**src/rtl/ysyx_24100027_pkg.sv**
```systemverilog
// Shared definitions for the ysyx_24100027 instruction fetch unit:
// FSM state encodings, fault cause codes, reset constants and small helpers.
package ysyx_24100027_pkg;

    typedef enum logic [2:0] {
        ST_FETCH = 3'd0,
        ST_WAIT  = 3'd1,
        ST_EXEC  = 3'd2,
        ST_HALT  = 3'd3,
        ST_FAULT = 3'd4
    } ifu_state_e;

    typedef enum logic [1:0] {
        CAUSE_NONE     = 2'd0,
        CAUSE_BUS_ERR  = 2'd1,
        CAUSE_TIMEOUT  = 2'd2,
        CAUSE_MISALIGN = 2'd3
    } fault_cause_e;

    localparam logic [31:0] RESET_PC_DEFAULT = 32'h8000_0000;
    localparam logic [15:0] TIMEOUT_DEFAULT  = 16'd1024;
    localparam logic [31:0] NOP_INST         = 32'h0000_0013;

    // Instructions are word aligned; any low address bit set is a misaligned target.
    function automatic logic pc_misaligned(input logic [31:0] addr);
        return (addr[1:0] != 2'b00);
    endfunction

endpackage

```
**src/rtl/ysyx_24100027_ifu_if.sv**
```systemverilog
// Instruction memory request/response bus: the IFU is the master, memory the slave.
interface ysyx_24100027_ifu_if;

    logic        req_valid;
    logic        req_ready;
    logic [31:0] req_addr;
    logic        rsp_valid;
    logic [31:0] rsp_data;
    logic        rsp_err;

    modport master (
        output req_valid,
        output req_addr,
        input  req_ready,
        input  rsp_valid,
        input  rsp_data,
        input  rsp_err
    );

    modport slave (
        input  req_valid,
        input  req_addr,
        output req_ready,
        output rsp_valid,
        output rsp_data,
        output rsp_err
    );

endinterface

```
**src/rtl/ysyx_24100027_ifu_wdog.sv**
```systemverilog
// Fetch watchdog: counts enabled cycles and flags expiry on the TIMEOUT-th one.
module ysyx_24100027_ifu_wdog #(
    parameter logic [15:0] TIMEOUT = 16'd1024
) (
    input  logic clk,
    input  logic rst,
    input  logic clr,
    input  logic en,
    output logic expire
);

    logic [15:0] cnt_r;
    logic        expire_r;

    // Expiry is precomputed one count early so the flag is a register yet
    // still lands on exactly the TIMEOUT-th enabled cycle.
    always_ff @(posedge clk) begin
        if (rst) begin
            cnt_r    <= 16'd0;
            expire_r <= 1'b0;
        end else if (clr) begin
            cnt_r    <= 16'd0;
            expire_r <= 1'b0;
        end else if (en) begin
            cnt_r    <= cnt_r + 16'd1;
            expire_r <= (cnt_r == (TIMEOUT - 16'd2));
        end else begin
            cnt_r    <= cnt_r;
            expire_r <= expire_r;
        end
    end

    assign expire = expire_r;

endmodule

```
**src/rtl/ysyx_24100027_ifu.sv**
```systemverilog
// Instruction fetch unit: owns the architectural PC, fetches over a valid/ready bus,
// holds each instruction for the core until commit, and traps on bus, timeout or alignment faults.
module ysyx_24100027_ifu
    import ysyx_24100027_pkg::*;
#(
    parameter logic [31:0] RESET_PC = RESET_PC_DEFAULT,
    parameter logic [15:0] TIMEOUT  = TIMEOUT_DEFAULT
) (
    input  logic                clk,
    input  logic                rst,
    ysyx_24100027_ifu_if.master imem,
    output logic [31:0]         pc,
    output logic [31:0]         inst,
    output logic                inst_valid,
    input  logic                commit,
    input  logic [31:0]         npc,
    input  logic                halt_req,
    output logic                halted,
    output logic                fault,
    output logic [1:0]          fault_cause,
    output logic [31:0]         fault_pc,
    output logic [31:0]         instret
);

    ifu_state_e   state_r;
    ifu_state_e   next_state_s;
    fault_cause_e cause_r;
    fault_cause_e cause_s;
    logic [31:0]  pc_r;
    logic [31:0]  inst_r;
    logic [31:0]  fault_pc_r;
    logic [31:0]  fault_pc_s;
    logic [31:0]  instret_r;
    logic         halted_r;
    logic         fault_r;
    logic         capture_s;
    logic         load_pc_s;
    logic         retire_s;
    logic         set_halt_s;
    logic         set_fault_s;
    logic         in_wait_s;
    logic         wdog_expire_s;

    assign in_wait_s = (state_r == ST_WAIT);

    ysyx_24100027_ifu_wdog #(
        .TIMEOUT (TIMEOUT)
    ) u_wdog (
        .clk    (clk),
        .rst    (rst),
        .clr    (~in_wait_s),
        .en     (in_wait_s),
        .expire (wdog_expire_s)
    );

    // FSM state register.
    always_ff @(posedge clk) begin
        if (rst) begin
            state_r <= ST_FETCH;
        end else begin
            state_r <= next_state_s;
        end
    end

    // Next-state decode plus one-cycle load/retire/fault strobes for the datapath.
    always_comb begin
        next_state_s = state_r;
        capture_s    = 1'b0;
        load_pc_s    = 1'b0;
        retire_s     = 1'b0;
        set_halt_s   = 1'b0;
        set_fault_s  = 1'b0;
        cause_s      = CAUSE_NONE;
        fault_pc_s   = pc_r;
        case (state_r)
            ST_FETCH: begin
                // A response in the accept cycle is a zero-wait memory; anything
                // arriving without an accept is stale and dropped.
                if (imem.req_ready) begin
                    if (imem.rsp_valid) begin
                        if (imem.rsp_err) begin
                            next_state_s = ST_FAULT;
                            set_fault_s  = 1'b1;
                            cause_s      = CAUSE_BUS_ERR;
                        end else begin
                            next_state_s = ST_EXEC;
                            capture_s    = 1'b1;
                        end
                    end else begin
                        next_state_s = ST_WAIT;
                    end
                end else begin
                    next_state_s = ST_FETCH;
                end
            end
            ST_WAIT: begin
                if (imem.rsp_valid) begin
                    if (imem.rsp_err) begin
                        next_state_s = ST_FAULT;
                        set_fault_s  = 1'b1;
                        cause_s      = CAUSE_BUS_ERR;
                    end else begin
                        next_state_s = ST_EXEC;
                        capture_s    = 1'b1;
                    end
                end else if (wdog_expire_s) begin
                    next_state_s = ST_FAULT;
                    set_fault_s  = 1'b1;
                    cause_s      = CAUSE_TIMEOUT;
                end else begin
                    next_state_s = ST_WAIT;
                end
            end
            ST_EXEC: begin
                if (commit) begin
                    retire_s = 1'b1;
                    if (halt_req) begin
                        next_state_s = ST_HALT;
                        set_halt_s   = 1'b1;
                    end else if (pc_misaligned(npc)) begin
                        next_state_s = ST_FAULT;
                        set_fault_s  = 1'b1;
                        cause_s      = CAUSE_MISALIGN;
                        fault_pc_s   = npc;
                    end else begin
                        next_state_s = ST_FETCH;
                        load_pc_s    = 1'b1;
                    end
                end else begin
                    next_state_s = ST_EXEC;
                end
            end
            ST_HALT: begin
                next_state_s = ST_HALT;
            end
            ST_FAULT: begin
                next_state_s = ST_FAULT;
            end
            default: begin
                // An illegal encoding parks the unit rather than fetching from an unknown PC.
                next_state_s = ST_FAULT;
                set_fault_s  = 1'b1;
            end
        endcase
    end

    // Architectural PC, instruction latch, retire counter and sticky status.
    always_ff @(posedge clk) begin
        if (rst) begin
            pc_r       <= RESET_PC;
            inst_r     <= NOP_INST;
            instret_r  <= 32'd0;
            halted_r   <= 1'b0;
            fault_r    <= 1'b0;
            cause_r    <= CAUSE_NONE;
            fault_pc_r <= 32'd0;
        end else begin
            if (capture_s) begin
                inst_r <= imem.rsp_data;
            end
            if (load_pc_s) begin
                pc_r <= npc;
            end
            if (retire_s) begin
                instret_r <= instret_r + 32'd1;
            end
            if (set_halt_s) begin
                halted_r <= 1'b1;
            end
            if (set_fault_s) begin
                fault_r    <= 1'b1;
                cause_r    <= cause_s;
                fault_pc_r <= fault_pc_s;
            end
        end
    end

    assign imem.req_valid = (state_r == ST_FETCH);
    assign imem.req_addr  = pc_r;
    assign inst_valid     = (state_r == ST_EXEC);
    assign pc             = pc_r;
    assign inst           = inst_r;
    assign instret        = instret_r;
    assign halted         = halted_r;
    assign fault          = fault_r;
    assign fault_cause    = cause_r;
    assign fault_pc       = fault_pc_r;

endmodule

```
**src/flat_wrapper.sv**
```systemverilog
// flat-port wrapper written by rule: the top's interface ports become plain ports
module ysyx_24100027_ifu_flat import ysyx_24100027_pkg::*;
#(
    parameter logic [31:0] RESET_PC = RESET_PC_DEFAULT,
    parameter logic [15:0] TIMEOUT  = TIMEOUT_DEFAULT
)
  (clk, rst, pc, inst, inst_valid, commit, npc, halt_req, halted, fault, fault_cause, fault_pc, instret, imem_req_valid, imem_req_addr, imem_req_ready, imem_rsp_valid, imem_rsp_data, imem_rsp_err);
  ysyx_24100027_ifu_if imem_i ();
  input  logic clk;
  input  logic rst;
  output logic [31:0] pc;
  output logic [31:0] inst;
  output logic inst_valid;
  input  logic commit;
  input  logic [31:0] npc;
  input  logic halt_req;
  output logic halted;
  output logic fault;
  output logic [1:0] fault_cause;
  output logic [31:0] fault_pc;
  output logic [31:0] instret;
  output wire logic [$bits(imem_i.req_valid)-1:0] imem_req_valid;
  output wire logic [$bits(imem_i.req_addr)-1:0] imem_req_addr;
  input wire logic [$bits(imem_i.req_ready)-1:0] imem_req_ready;
  input wire logic [$bits(imem_i.rsp_valid)-1:0] imem_rsp_valid;
  input wire logic [$bits(imem_i.rsp_data)-1:0] imem_rsp_data;
  input wire logic [$bits(imem_i.rsp_err)-1:0] imem_rsp_err;
  assign imem_req_valid = imem_i.req_valid;
  assign imem_req_addr = imem_i.req_addr;
  assign imem_i.req_ready = imem_req_ready;
  assign imem_i.rsp_valid = imem_rsp_valid;
  assign imem_i.rsp_data = imem_rsp_data;
  assign imem_i.rsp_err = imem_rsp_err;
  ysyx_24100027_ifu #(.RESET_PC(RESET_PC), .TIMEOUT(TIMEOUT)) u_core (.clk(clk), .rst(rst), .imem(imem_i), .pc(pc), .inst(inst), .inst_valid(inst_valid), .commit(commit), .npc(npc), .halt_req(halt_req), .halted(halted), .fault(fault), .fault_cause(fault_cause), .fault_pc(fault_pc), .instret(instret));
endmodule
```
**config.mk**
```make
export PLATFORM = ihp-sg13g2
export DESIGN_NAME = ysyx_24100027_ifu_flat
export DESIGN_NICKNAME = d
export VERILOG_FILES = /design/src/rtl/ysyx_24100027_pkg.sv /design/src/rtl/ysyx_24100027_ifu_if.sv /design/src/rtl/ysyx_24100027_ifu_wdog.sv /design/src/rtl/ysyx_24100027_ifu.sv /design/src/flat_wrapper.sv
export SDC_FILE = /design/constraint.sdc
export NUM_CORES = 1
export LEC_CHECK = 0
export BUFFER_PORTS_ARGS = -buffer_cell sg13g2_buf_2
export CORE_ASPECT_RATIO = 0.8
export CORE_MARGIN = 20
export CORE_UTILIZATION = 53
export DETAILED_ROUTE_END_ITERATION = 8
export PLACE_DENSITY = 0.82
export REMOVE_ABC_BUFFERS = 1
export SLEW_MARGIN = 10
export SYNTH_ARGS = -nofsm -noshare
export SYNTH_HDL_FRONTEND = slang
export SYNTH_HIERARCHICAL = 1
export SYNTH_SLANG_ARGS = --single-unit
```
**constraint.sdc**
```tcl
create_clock -name clk -period 1.5 [get_ports clk]
set_input_delay 0.075 -clock clk [delete_from_list [all_inputs] [get_ports clk]]
set_output_delay 0.075 -clock clk [all_outputs]
set_load 0.05 [all_outputs]
```
**ihp-sg13g2_excerpts/config.mk**
```make
# From ihp-sg13g2/config.mk (excerpt)
# A value set with ?= is a default, which the design's own settings replace.
export DONT_USE_CELLS += \
sg13g2_lgcp_1 \
sg13g2_sighold \
sg13g2_slgcp_1 \
sg13g2_dfrbp_2
export IO_PLACER_V ?= Metal2
export IO_PLACER_H ?= Metal3
export CORE_MARGIN ?= 17.5
export PLACE_DENSITY ?= 0.65
export MIN_ROUTING_LAYER    ?= Metal2
export MAX_ROUTING_LAYER    ?= Metal5
```
**ihp-sg13g2_excerpts/tech.lef**
```lef
# From ihp-sg13g2/lef/sg13g2_tech.lef (excerpt)
LAYER Metal2
  TYPE ROUTING ;
  DIRECTION VERTICAL ;
  PITCH 0.48 ;
  WIDTH 0.20 ;
END Metal2
LAYER Metal3
  TYPE ROUTING ;
  DIRECTION HORIZONTAL ;
  PITCH 0.42 ;
  WIDTH 0.20 ;
END Metal3
LAYER Metal4
  TYPE ROUTING ;
  DIRECTION VERTICAL ;
  PITCH 0.48 ;
  WIDTH 0.20 ;
END Metal4
LAYER Metal5
  TYPE ROUTING ;
  DIRECTION HORIZONTAL ;
  PITCH 0.42 ;
  WIDTH 0.20 ;
END Metal5
# From ihp-sg13g2/lef/sg13g2_stdcell.lef (excerpt)
SITE CoreSite
  CLASS CORE ;
  SIZE 0.48 BY 3.78 ;
END CoreSite
```
**ihp-sg13g2_excerpts/setRC.tcl**
```tcl
# From ihp-sg13g2/setRC.tcl (excerpt)
# kohm/um and pF/um, for estimates until the routed wires are extracted.
set_layer_rc -layer Metal2 -resistance 2.53519E-03 -capacitance 1.69121E-04
set_layer_rc -layer Metal3 -resistance 1.54329E-03 -capacitance 1.82832E-04
set_layer_rc -layer Metal4 -resistance 6.31424E-04 -capacitance 1.66454E-04
set_layer_rc -layer Metal5 -resistance 6.84051E-04 -capacitance 8.57431E-05
set_wire_rc -signal -resistance 2.07259E-03 -capacitance 1.73072E-04
set_wire_rc -clock -resistance 2.48603E-03 -capacitance 1.44812E-04
```
**ihp-sg13g2_excerpts/cells.lib**
```liberty
/* Excerpt of the cell library that the flow read, with its values unchanged. Cells: for some kinds
   of gate, the type with the most total area after synthesis. Some cells of the worst setup path
   after synthesis are included. Delay tables are given for some arcs of that path, cut to the rows
   and columns near its slews and loads. Everything else is left out. */
/* ihp-sg13g2/lib/sg13g2_stdcell_typ_1p20V_25C.lib */
library (sg13g2_stdcell_typ_1p20V_25C) {
  delay_model : table_lookup;
  capacitive_load_unit (1,pf);
  leakage_power_unit : "1pW";
  time_unit : "1ns";
  voltage_unit : "1V";
  nom_temperature : 25;
  nom_voltage : 1.2;
  operating_conditions (sg13g2_stdcell_typ_1p20V_25C) {
    process : 1;
    temperature : 25;
    voltage : 1.2;
  }
  lu_table_template (TIMING_DELAY_7x7ds1) {
    variable_1 : input_net_transition;
    variable_2 : total_output_net_capacitance;
  }
  cell (sg13g2_a21oi_1) {
    area : 9.072;
    cell_leakage_power : 114.477;
    pin (Y) {
      direction : "output";
      function : "!((A1*A2)+B1)";
    }
    pin (A1) {
      direction : "input";
      capacitance : 0.00301392;
    }
    pin (A2) {
      direction : "input";
      capacitance : 0.00304949;
    }
    pin (B1) {
      direction : "input";
      capacitance : 0.00287829;
    }
  }
  cell (sg13g2_and4_1) {
    area : 14.5152;
    pin (X) {
      direction : "output";
      function : "(A*B*C*D)";
      timing () {
        related_pin : "D";
        timing_sense : positive_unate;
        timing_type : combinational;
        cell_rise (TIMING_DELAY_7x7ds1) {
          index_1 ("0.0186, 0.0966");
          index_2 ("0.001, 0.0234");
          values ( \
            "0.139669, 0.222515", \
            "0.167619, 0.250848" \
          );
        }
      }
    }
    pin (A) {
      direction : "input";
      capacitance : 0.00236977;
    }
    pin (B) {
      direction : "input";
      capacitance : 0.00249579;
    }
    pin (C) {
      direction : "input";
      capacitance : 0.00249119;
    }
    pin (D) {
      direction : "input";
      capacitance : 0.00249915;
    }
  }
  cell (sg13g2_buf_1) {
    area : 7.2576;
    pin (X) {
      direction : "output";
      function : "A";
      timing () {
        related_pin : "A";
        timing_sense : positive_unate;
        timing_type : combinational;
        cell_rise (TIMING_DELAY_7x7ds1) {
          index_1 ("0.0186, 0.0966, 0.174");
          index_2 ("0.001, 0.0234, 0.039");
          values ( \
            "0.0497009, 0.115315, 0.158891", \
            "0.0829743, 0.149228, 0.192875", \
            "0.103788, 0.170779, 0.214343" \
          );
        }
      }
    }
    pin (A) {
      direction : "input";
      capacitance : 0.00226339;
    }
  }
  cell (sg13g2_dfrbpq_1) {
    area : 48.9888;
    cell_leakage_power : 510.516;
    pin (Q) {
      direction : "output";
      function : "IQ";
      timing () {
        related_pin : "CLK";
        timing_sense : non_unate;
        timing_type : rising_edge;
        cell_rise (TIMING_DELAY_7x7ds1) {
          index_1 ("0.0186, 0.0966");
          index_2 ("0.039, 0.0648, 0.108");
          values ( \
            "0.264872, 0.336742, 0.456284", \
            "0.303134, 0.374646, 0.494267" \
          );
        }
      }
    }
    pin (CLK) {
      direction : "input";
      capacitance : 0.00276968;
    }
    pin (D) {
      direction : "input";
      capacitance : 0.00141962;
    }
    pin (RESET_B) {
      direction : "input";
      capacitance : 0.00508666;
    }
    ff (IQ,IQN) {
      clear : "RESET_B'";
      clocked_on : "CLK";
      next_state : "D";
    }
  }
  cell (sg13g2_mux2_1) {
    area : 18.144;
    cell_leakage_power : 246.339;
    pin (X) {
      direction : "output";
      function : "(!S*A0)+(S*A1)";
    }
    pin (A0) {
      direction : "input";
      capacitance : 0.00278055;
    }
    pin (A1) {
      direction : "input";
      capacitance : 0.00288461;
    }
    pin (S) {
      direction : "input";
      capacitance : 0.00505031;
    }
  }
  cell (sg13g2_nand2_1) {
    area : 7.2576;
    cell_leakage_power : 81.2456;
    pin (Y) {
      direction : "output";
      function : "!(A*B)";
    }
    pin (A) {
      direction : "input";
      capacitance : 0.00288593;
    }
    pin (B) {
      direction : "input";
      capacitance : 0.00297812;
    }
  }
  cell (sg13g2_nand4_1) {
    area : 10.8864;
    pin (Y) {
      direction : "output";
      function : "!(A*B*C*D)";
      timing () {
        related_pin : "A";
        timing_sense : negative_unate;
        timing_type : combinational;
        cell_fall (TIMING_DELAY_7x7ds1) {
          index_1 ("0.0186, 0.0966, 0.174");
          index_2 ("0.001, 0.0234");
          values ( \
            "0.0571422, 0.23621", \
            "0.0832838, 0.269501", \
            "0.101703, 0.302745" \
          );
        }
      }
    }
    pin (A) {
      direction : "input";
      capacitance : 0.00287103;
    }
    pin (B) {
      direction : "input";
      capacitance : 0.00301034;
    }
    pin (C) {
      direction : "input";
      capacitance : 0.00302907;
    }
    pin (D) {
      direction : "input";
      capacitance : 0.00299934;
    }
  }
  cell (sg13g2_nor2_1) {
    area : 7.2576;
    cell_leakage_power : 82.9235;
    pin (Y) {
      direction : "output";
      function : "!(A+B)";
    }
    pin (A) {
      direction : "input";
      capacitance : 0.00304068;
    }
    pin (B) {
      direction : "input";
      capacitance : 0.00291906;
    }
  }
}
```
; ---- Word level (Yosys, flattened, before mapping)
; Cells that the tools add are included.
[op_classes]
addsub = 2
n_eq_ne = 5
mux = 44
n_bitwise = 1
n_reduce_logical = 4
[ops]
columns = cell, n
row1 = 32-bit 2-to-1 mux, 4
row2 = 32-bit by 1-bit adder with 32-bit output (second input constant), 1
row3 = 3-bit 2-to-1 mux, 8
row4 = 1-bit 2-to-1 mux, 21
row5 = 16-bit by 1-bit adder with 16-bit output (second input constant), 1
row6 = 16-bit by 10-bit == test with 1-bit output (second input constant), 1
row7 = 2-bit 2-to-1 mux, 7
row8 = 3-bit case mux with 4 select lines, 1
row9 = 3-bit by 2-bit == test with 1-bit output (second input constant), 2
row10 = 2-bit case mux with 3 select lines, 1
row11 = 1-bit case mux with 4 select lines, 1
row12 = 2-bit OR reduction, 2
row13 = 3-bit by 1-bit == test with 1-bit output (second input constant), 1
row14 = 3-bit == test (second input constant), 1
row15 = 3-bit zero test, 1
row16 = 1-bit case mux with 2 select lines, 1
row17 = 2-bit nonzero test, 1
row18 = 1-bit NOT, 1
[totals]
regBits = 152
out_inout_bits = 166
wordCells = 66

; ---- Logic depth before layout (Yosys ltp)
[depth]
depth_word = 5
ltp_mapped = 10
depth_no_buf = 7

; ---- Modules after synthesis
; The synthesis kept the hierarchy.
[modules_own_cells]
columns = mod, instances, cells_per_inst, area_each_um2
row1 = ysyx_24100027_ifu, 1, 710, 12022.1
row2 = ysyx_24100027_ifu_wdog, 1, 88, 1567.6

; ---- Worst setup path after synthesis
; No wires, ideal clock.
[synth_timing]
kind = register to register
start = reg u_core.instret_r[2] (netlist: u_core/instret[2])
end = reg u_core.instret_r[31] (netlist: u_core/instret[31])
setup_ns = 0.122
t_arrival_ns = 1.354
path_slack_ns = 0.024
path_stages_with_launch = 8
synth_period_minus_slack_ns = 1.476
cell_sequence = dfrbpq_1 -> and4_1 -> and4_1 -> buf_1 -> nand4_1 -> buf_4 -> nor4_2 -> mux2_1
[synth_via]
elab_chain_cells = 1
[synth_lines]
columns = item, line_no
row1 = "start, declared", ysyx_24100027_ifu.sv:33  ; logic [31:0] instret_r;
row2 = "start signal, assigned", ysyx_24100027_ifu.sv:165  ; instret_r <= instret_r + 32'd1;
row3 = 32-bit by 1-bit adder with 32-bit output, ysyx_24100027_ifu.sv:165
; Every way passes these cells.
; A chain may end at the register's enable or synchronous reset.

; ---- Worst setup path in the final report
[layout_timing]
start = reg u_core.instret_r[2] (netlist: u_core/instret[2])
end = reg u_core.instret_r[14] (netlist: u_core/instret[14])
; Same word-level chain as after synthesis.

; ---- Use of the excerpt's cells after synthesis
[synth_cell_usage]
columns = cell, n, area_um2
row1 = dfrbpq_1, 152, 7446.3
row2 = nand2_1, 132, 958.0
row3 = nor2_1, 119, 863.7
row4 = mux2_1, 38, 689.5
row5 = a21oi_1, 69, 626.0
row6 = buf_1, 64, 464.5
row7 = nand4_1, 19, 206.8
row8 = and4_1, 6, 87.1
row9 = types not in the excerpt (27), 199, 2248.0
row10 = total, 798, 13589.8

; ---- Worst setup path after synthesis, arc by arc
; No wires, ideal clock.
[synth_path_start]
kind = register to register
launch_clk_at_ns = 0.0000
[synth_path_arcs]
columns = cell, arc, edges, in_slew_ns, load_pF, arc_delay_ns, t_out_ns
row1 = dfrbpq_1, CLK->Q, rise->rise, 0.0000, 0.0646, 0.3270, 0.3270
row2 = and4_1, B->X, rise->rise, 0.2681, 0.0117, 0.2442, 0.5713
row3 = and4_1, D->X, rise->rise, 0.0772, 0.0023, 0.1655, 0.7368
row4 = buf_1, A->X, rise->rise, 0.0424, 0.0145, 0.0995, 0.8362
row5 = nand4_1, A->Y, rise->fall, 0.0688, 0.0036, 0.0948, 0.9311
row6 = buf_4, A->X, fall->fall, 0.0961, 0.0323, 0.1217, 1.0527
row7 = nor4_2, C->Y, fall->rise, 0.0413, 0.0051, 0.1230, 1.1758
row8 = mux2_1, S->X, rise->fall, 0.1163, 0.0014, 0.1787, 1.3544
[synth_capture]
t_arrival_ns = 1.3544
t_required_ns = 1.3781
path_slack_ns = 0.0236

==> metrics.cfg <==
[status]
status = complete, but fails checks
violations = fanout limit

[sta]
layout_min_cycle_time_ps = 1460
worst_pin_slew_ps = 373
slew-limit-headroom_pct = 85.1
final_hold_viol_count = 0
fin_ws_ps = 39.5
final-setup-viol-count = 0
final_max_slew_viol_count = 0
drv_fanout = 1
fin_worst_skew_ps = 7.27
period_share_pct = 97.4
setup_tns_ps = 0
max_freq_mhz = 685

[power]
seq_power_share_pct = 50.9
p_int_mw = 9.16
p_per_area_mw_per_mm2 = 578
peakVddDrop_uv = 13800
pwr-share-clk_pct = 41.0
finalPower_mw = 11.2
power.leakage_nw = 513
power_frac_comb_pct = 8.2
p_sw_mw = 2.04
switching_share_pct = 18.2

[clocking]
cts_sinks = 152
cts_buffers = 49
cts_tree = done
root_buffer = buf_8
htreeDepth = 5
clkTransAtPathRegs_ps = 20
clock_path_buffers = 3
clk_latency_ps = 370

[yosys]
ys_top_cells_by_area = dfrbpq_1 (55%), nand2_1 (7.0%), nor2_1 (6.4%)
synth_xor_area_share_pct = 3.95
ys_seq_area_share_pct = 54.8
synthSimpleGateAreaFrac_pct = 23.6
synthMuxAreaShare_pct = 5.07
syn_inst = 798
ys_types = 35
syn_area_mm2 = 0.0136
synth-compound-area-share_pct = 5.83
yosysTopAreaCell = dfrbpq_1
syn_avg_cell_area_um2 = 17.0
yosys_warnings = 5
ys_ff_latch = 152
synth_comb_area_leader = simple AND/OR/NAND/NOR gates
synth_top_area_share_pct = 54.8

[setup_path]
slowest_stage = dfrbpq_1
critPathKind = register to register
arrival_ps = 1700
worstPathRequired_ps = 1740
cp-start-kind = register
cp_max_fo = 7
crit_path_end_kind = register
path_cells = and4_1 > and4_1 > buf_1 > buf_1 > nand4_1 > xor2_1 > nor2_1
reg2regPathDepth = 7
max_stage_delay_ps = 220

[worst_hold_path]
hold_class = input pin to register
min_delay_path_depth = 4

[layout]
fin_util_pct = 77.6
num-nets-final = 1375
final_common_cell = buf_2
drive_gt1_share_pct = 24.1
diodes = 0
stdcell_count = 1310
layout-area-overhead-vs-synth_pct = 42.6
layout_common_cells = buf_2 (250), dfrbpq_1 (152), tiehi (152)

[global_route]
grt_max_degree = 17
antenna_found_initial = 0
overflow = 0
grt_pass1_vias = 7089
track_usage_pct = 11.3
grt_pass1_wl_um = 51900

[drt]
avgRoutedWirePerCell_um = 26.3
drtIter0Drc = 413
vias = 7073
ant_nets = 0
drc = 0
vias_per_cell = 5.40
firstDrtPassIters = 5
routed_wl_um = 34500

[floorplanning]
die_x_um = 219
num_io_pins = 237
rows = 37
start_util_pct = 54.4
chipHeight_um = 183
dieArea_mm2 = 0.0401
core_area_mm2 = 0.0250
tap_cells = 0

[run]
drv_cap = 0

[placement]
dp.cells = 1181
place_hpwl_um = 23700
dpl_worst_slack_ps = 38.2
globalplace.congestion = 0.601
io_buffers = 236

## kinds of logic (layout without fill, tap and decap cells)
group / count (synthesis) / after routing
flops: 152 / 152
other cells: 2 / 152
compound gates: 85 / 85
buf+inv: 102 / 464
xor+xnor: 37 / 37
mux: 38 / 38
simple gates: 382 / 382
## power groups by stage
stage	combinational (mW)	clock (mW)	sequential [mW]
2_1_floorplan	0.241	0	5.94
3_3_place_gp	0.748	0	5.74
3_5_place_dp	0.760	0	5.74
4_1_cts	0.874	4.60	5.70
5_1_grt	0.979	4.80	5.71
6_report	0.914	4.59	5.70
## flip-flops by register name (all words and copies together), names as in the netlist
name and count:
u_core/fault 1, u_core/state_r 3, u_core/instret 32, u_core/u_wdog/cnt_r 16, u_core/halted 1, u_core/imem.req_addr 32
u_core/fault_pc 32, u_core/inst 32, u_core/u_wdog/expire 1, u_core/fault_cause 2
## worst max-delay path, delay by kind of cell (launching register included)
kind	cells	cell delay, ps
and+or+nand+nor	4	640
buffers and inverters	2	330
DFF	1	220
xor gates and xnor gates	1	140
## layer usage
metal | routed length [um] | up-vias | track usage, %
Metal5 | 0 | - | 0
Metal4 | 1370 | 0 | 0.387
Metal3 | 14800 | 199 | 17.1
Metal2 | 18300 | 3257 | 29.0
Metal1 | - | 3617 | -
## through the flow
| step | cell area, um2 | hold WS [ps] |
|---|---|---|
| final | 19400 | 35.6 |
| after global routing | 19400 | 45.8 |
| after CTS | 19300 | 28.8 |
| after detailed placement | 16700 | 248 |
| after global placement | 16700 | 245 |
| after floorplan | 13800 | 128 |
## cells in the mapped netlist
cell      number
buf_16         1
and3_1         2
and2_1         7
o21ai_1       10
or3_1          6
or2_2          1
nand4_1       19
buf_2          9
nor4_2         2
nor2b_1        4
nor4_1         7
buf_8          4
dfrbpq_1     152
nand2b_1       6
a21oi_1       69
buf_1         64
nand2_2        1
nand3b_1       2
nor3_1        39
xnor2_1       15
tiehi          2
xor2_1        22
or2_1          8
nor2_1       119
a221oi_1       2
a22oi_1        2
or4_1          2
nor3_2         5
nand3_1       14
inv_1         14
mux2_1        38
nand2_1      132
a21o_1         2
and4_1         6
buf_4         10
## layout make-up
class                   count  area [um2]
flip-flops and latches    152        7450
fillers                   961        5590
multi-input cells         542        5220
repair buffers            393        3980
clock buffers              49        1500
tie cells                 152        1100
inverters                  14        76.2
clock inverters             8        43.5
## repair_timing
action,in CTS,in global routing
resized for setup,0,5
endpoints found under the hold margin,89,0
endpoints found under the setup margin,0,33
hold buffers,67,0
setup buffers,0,5
## path summary, 6_finish.rpt
| kind | startpoint | endpoint | slack [ps] |
|---|---|---|---|
| max reg2reg | u_core/instret[2]$_SDFFE_PP0P_ | u_core/instret[14]$_SDFFE_PP0P_ | 40 |
| min | commit | u_core/state_r[1]$_SDFF_PP0_ | 40 |
| min reg2reg | u_core/halted$_SDFFE_PP0P_ | u_core/halted$_SDFFE_PP0P_ | 290 |
| max | u_core/instret[2]$_SDFFE_PP0P_ | u_core/instret[14]$_SDFFE_PP0P_ | 40 |
Power figures use the tool's default switching activity.
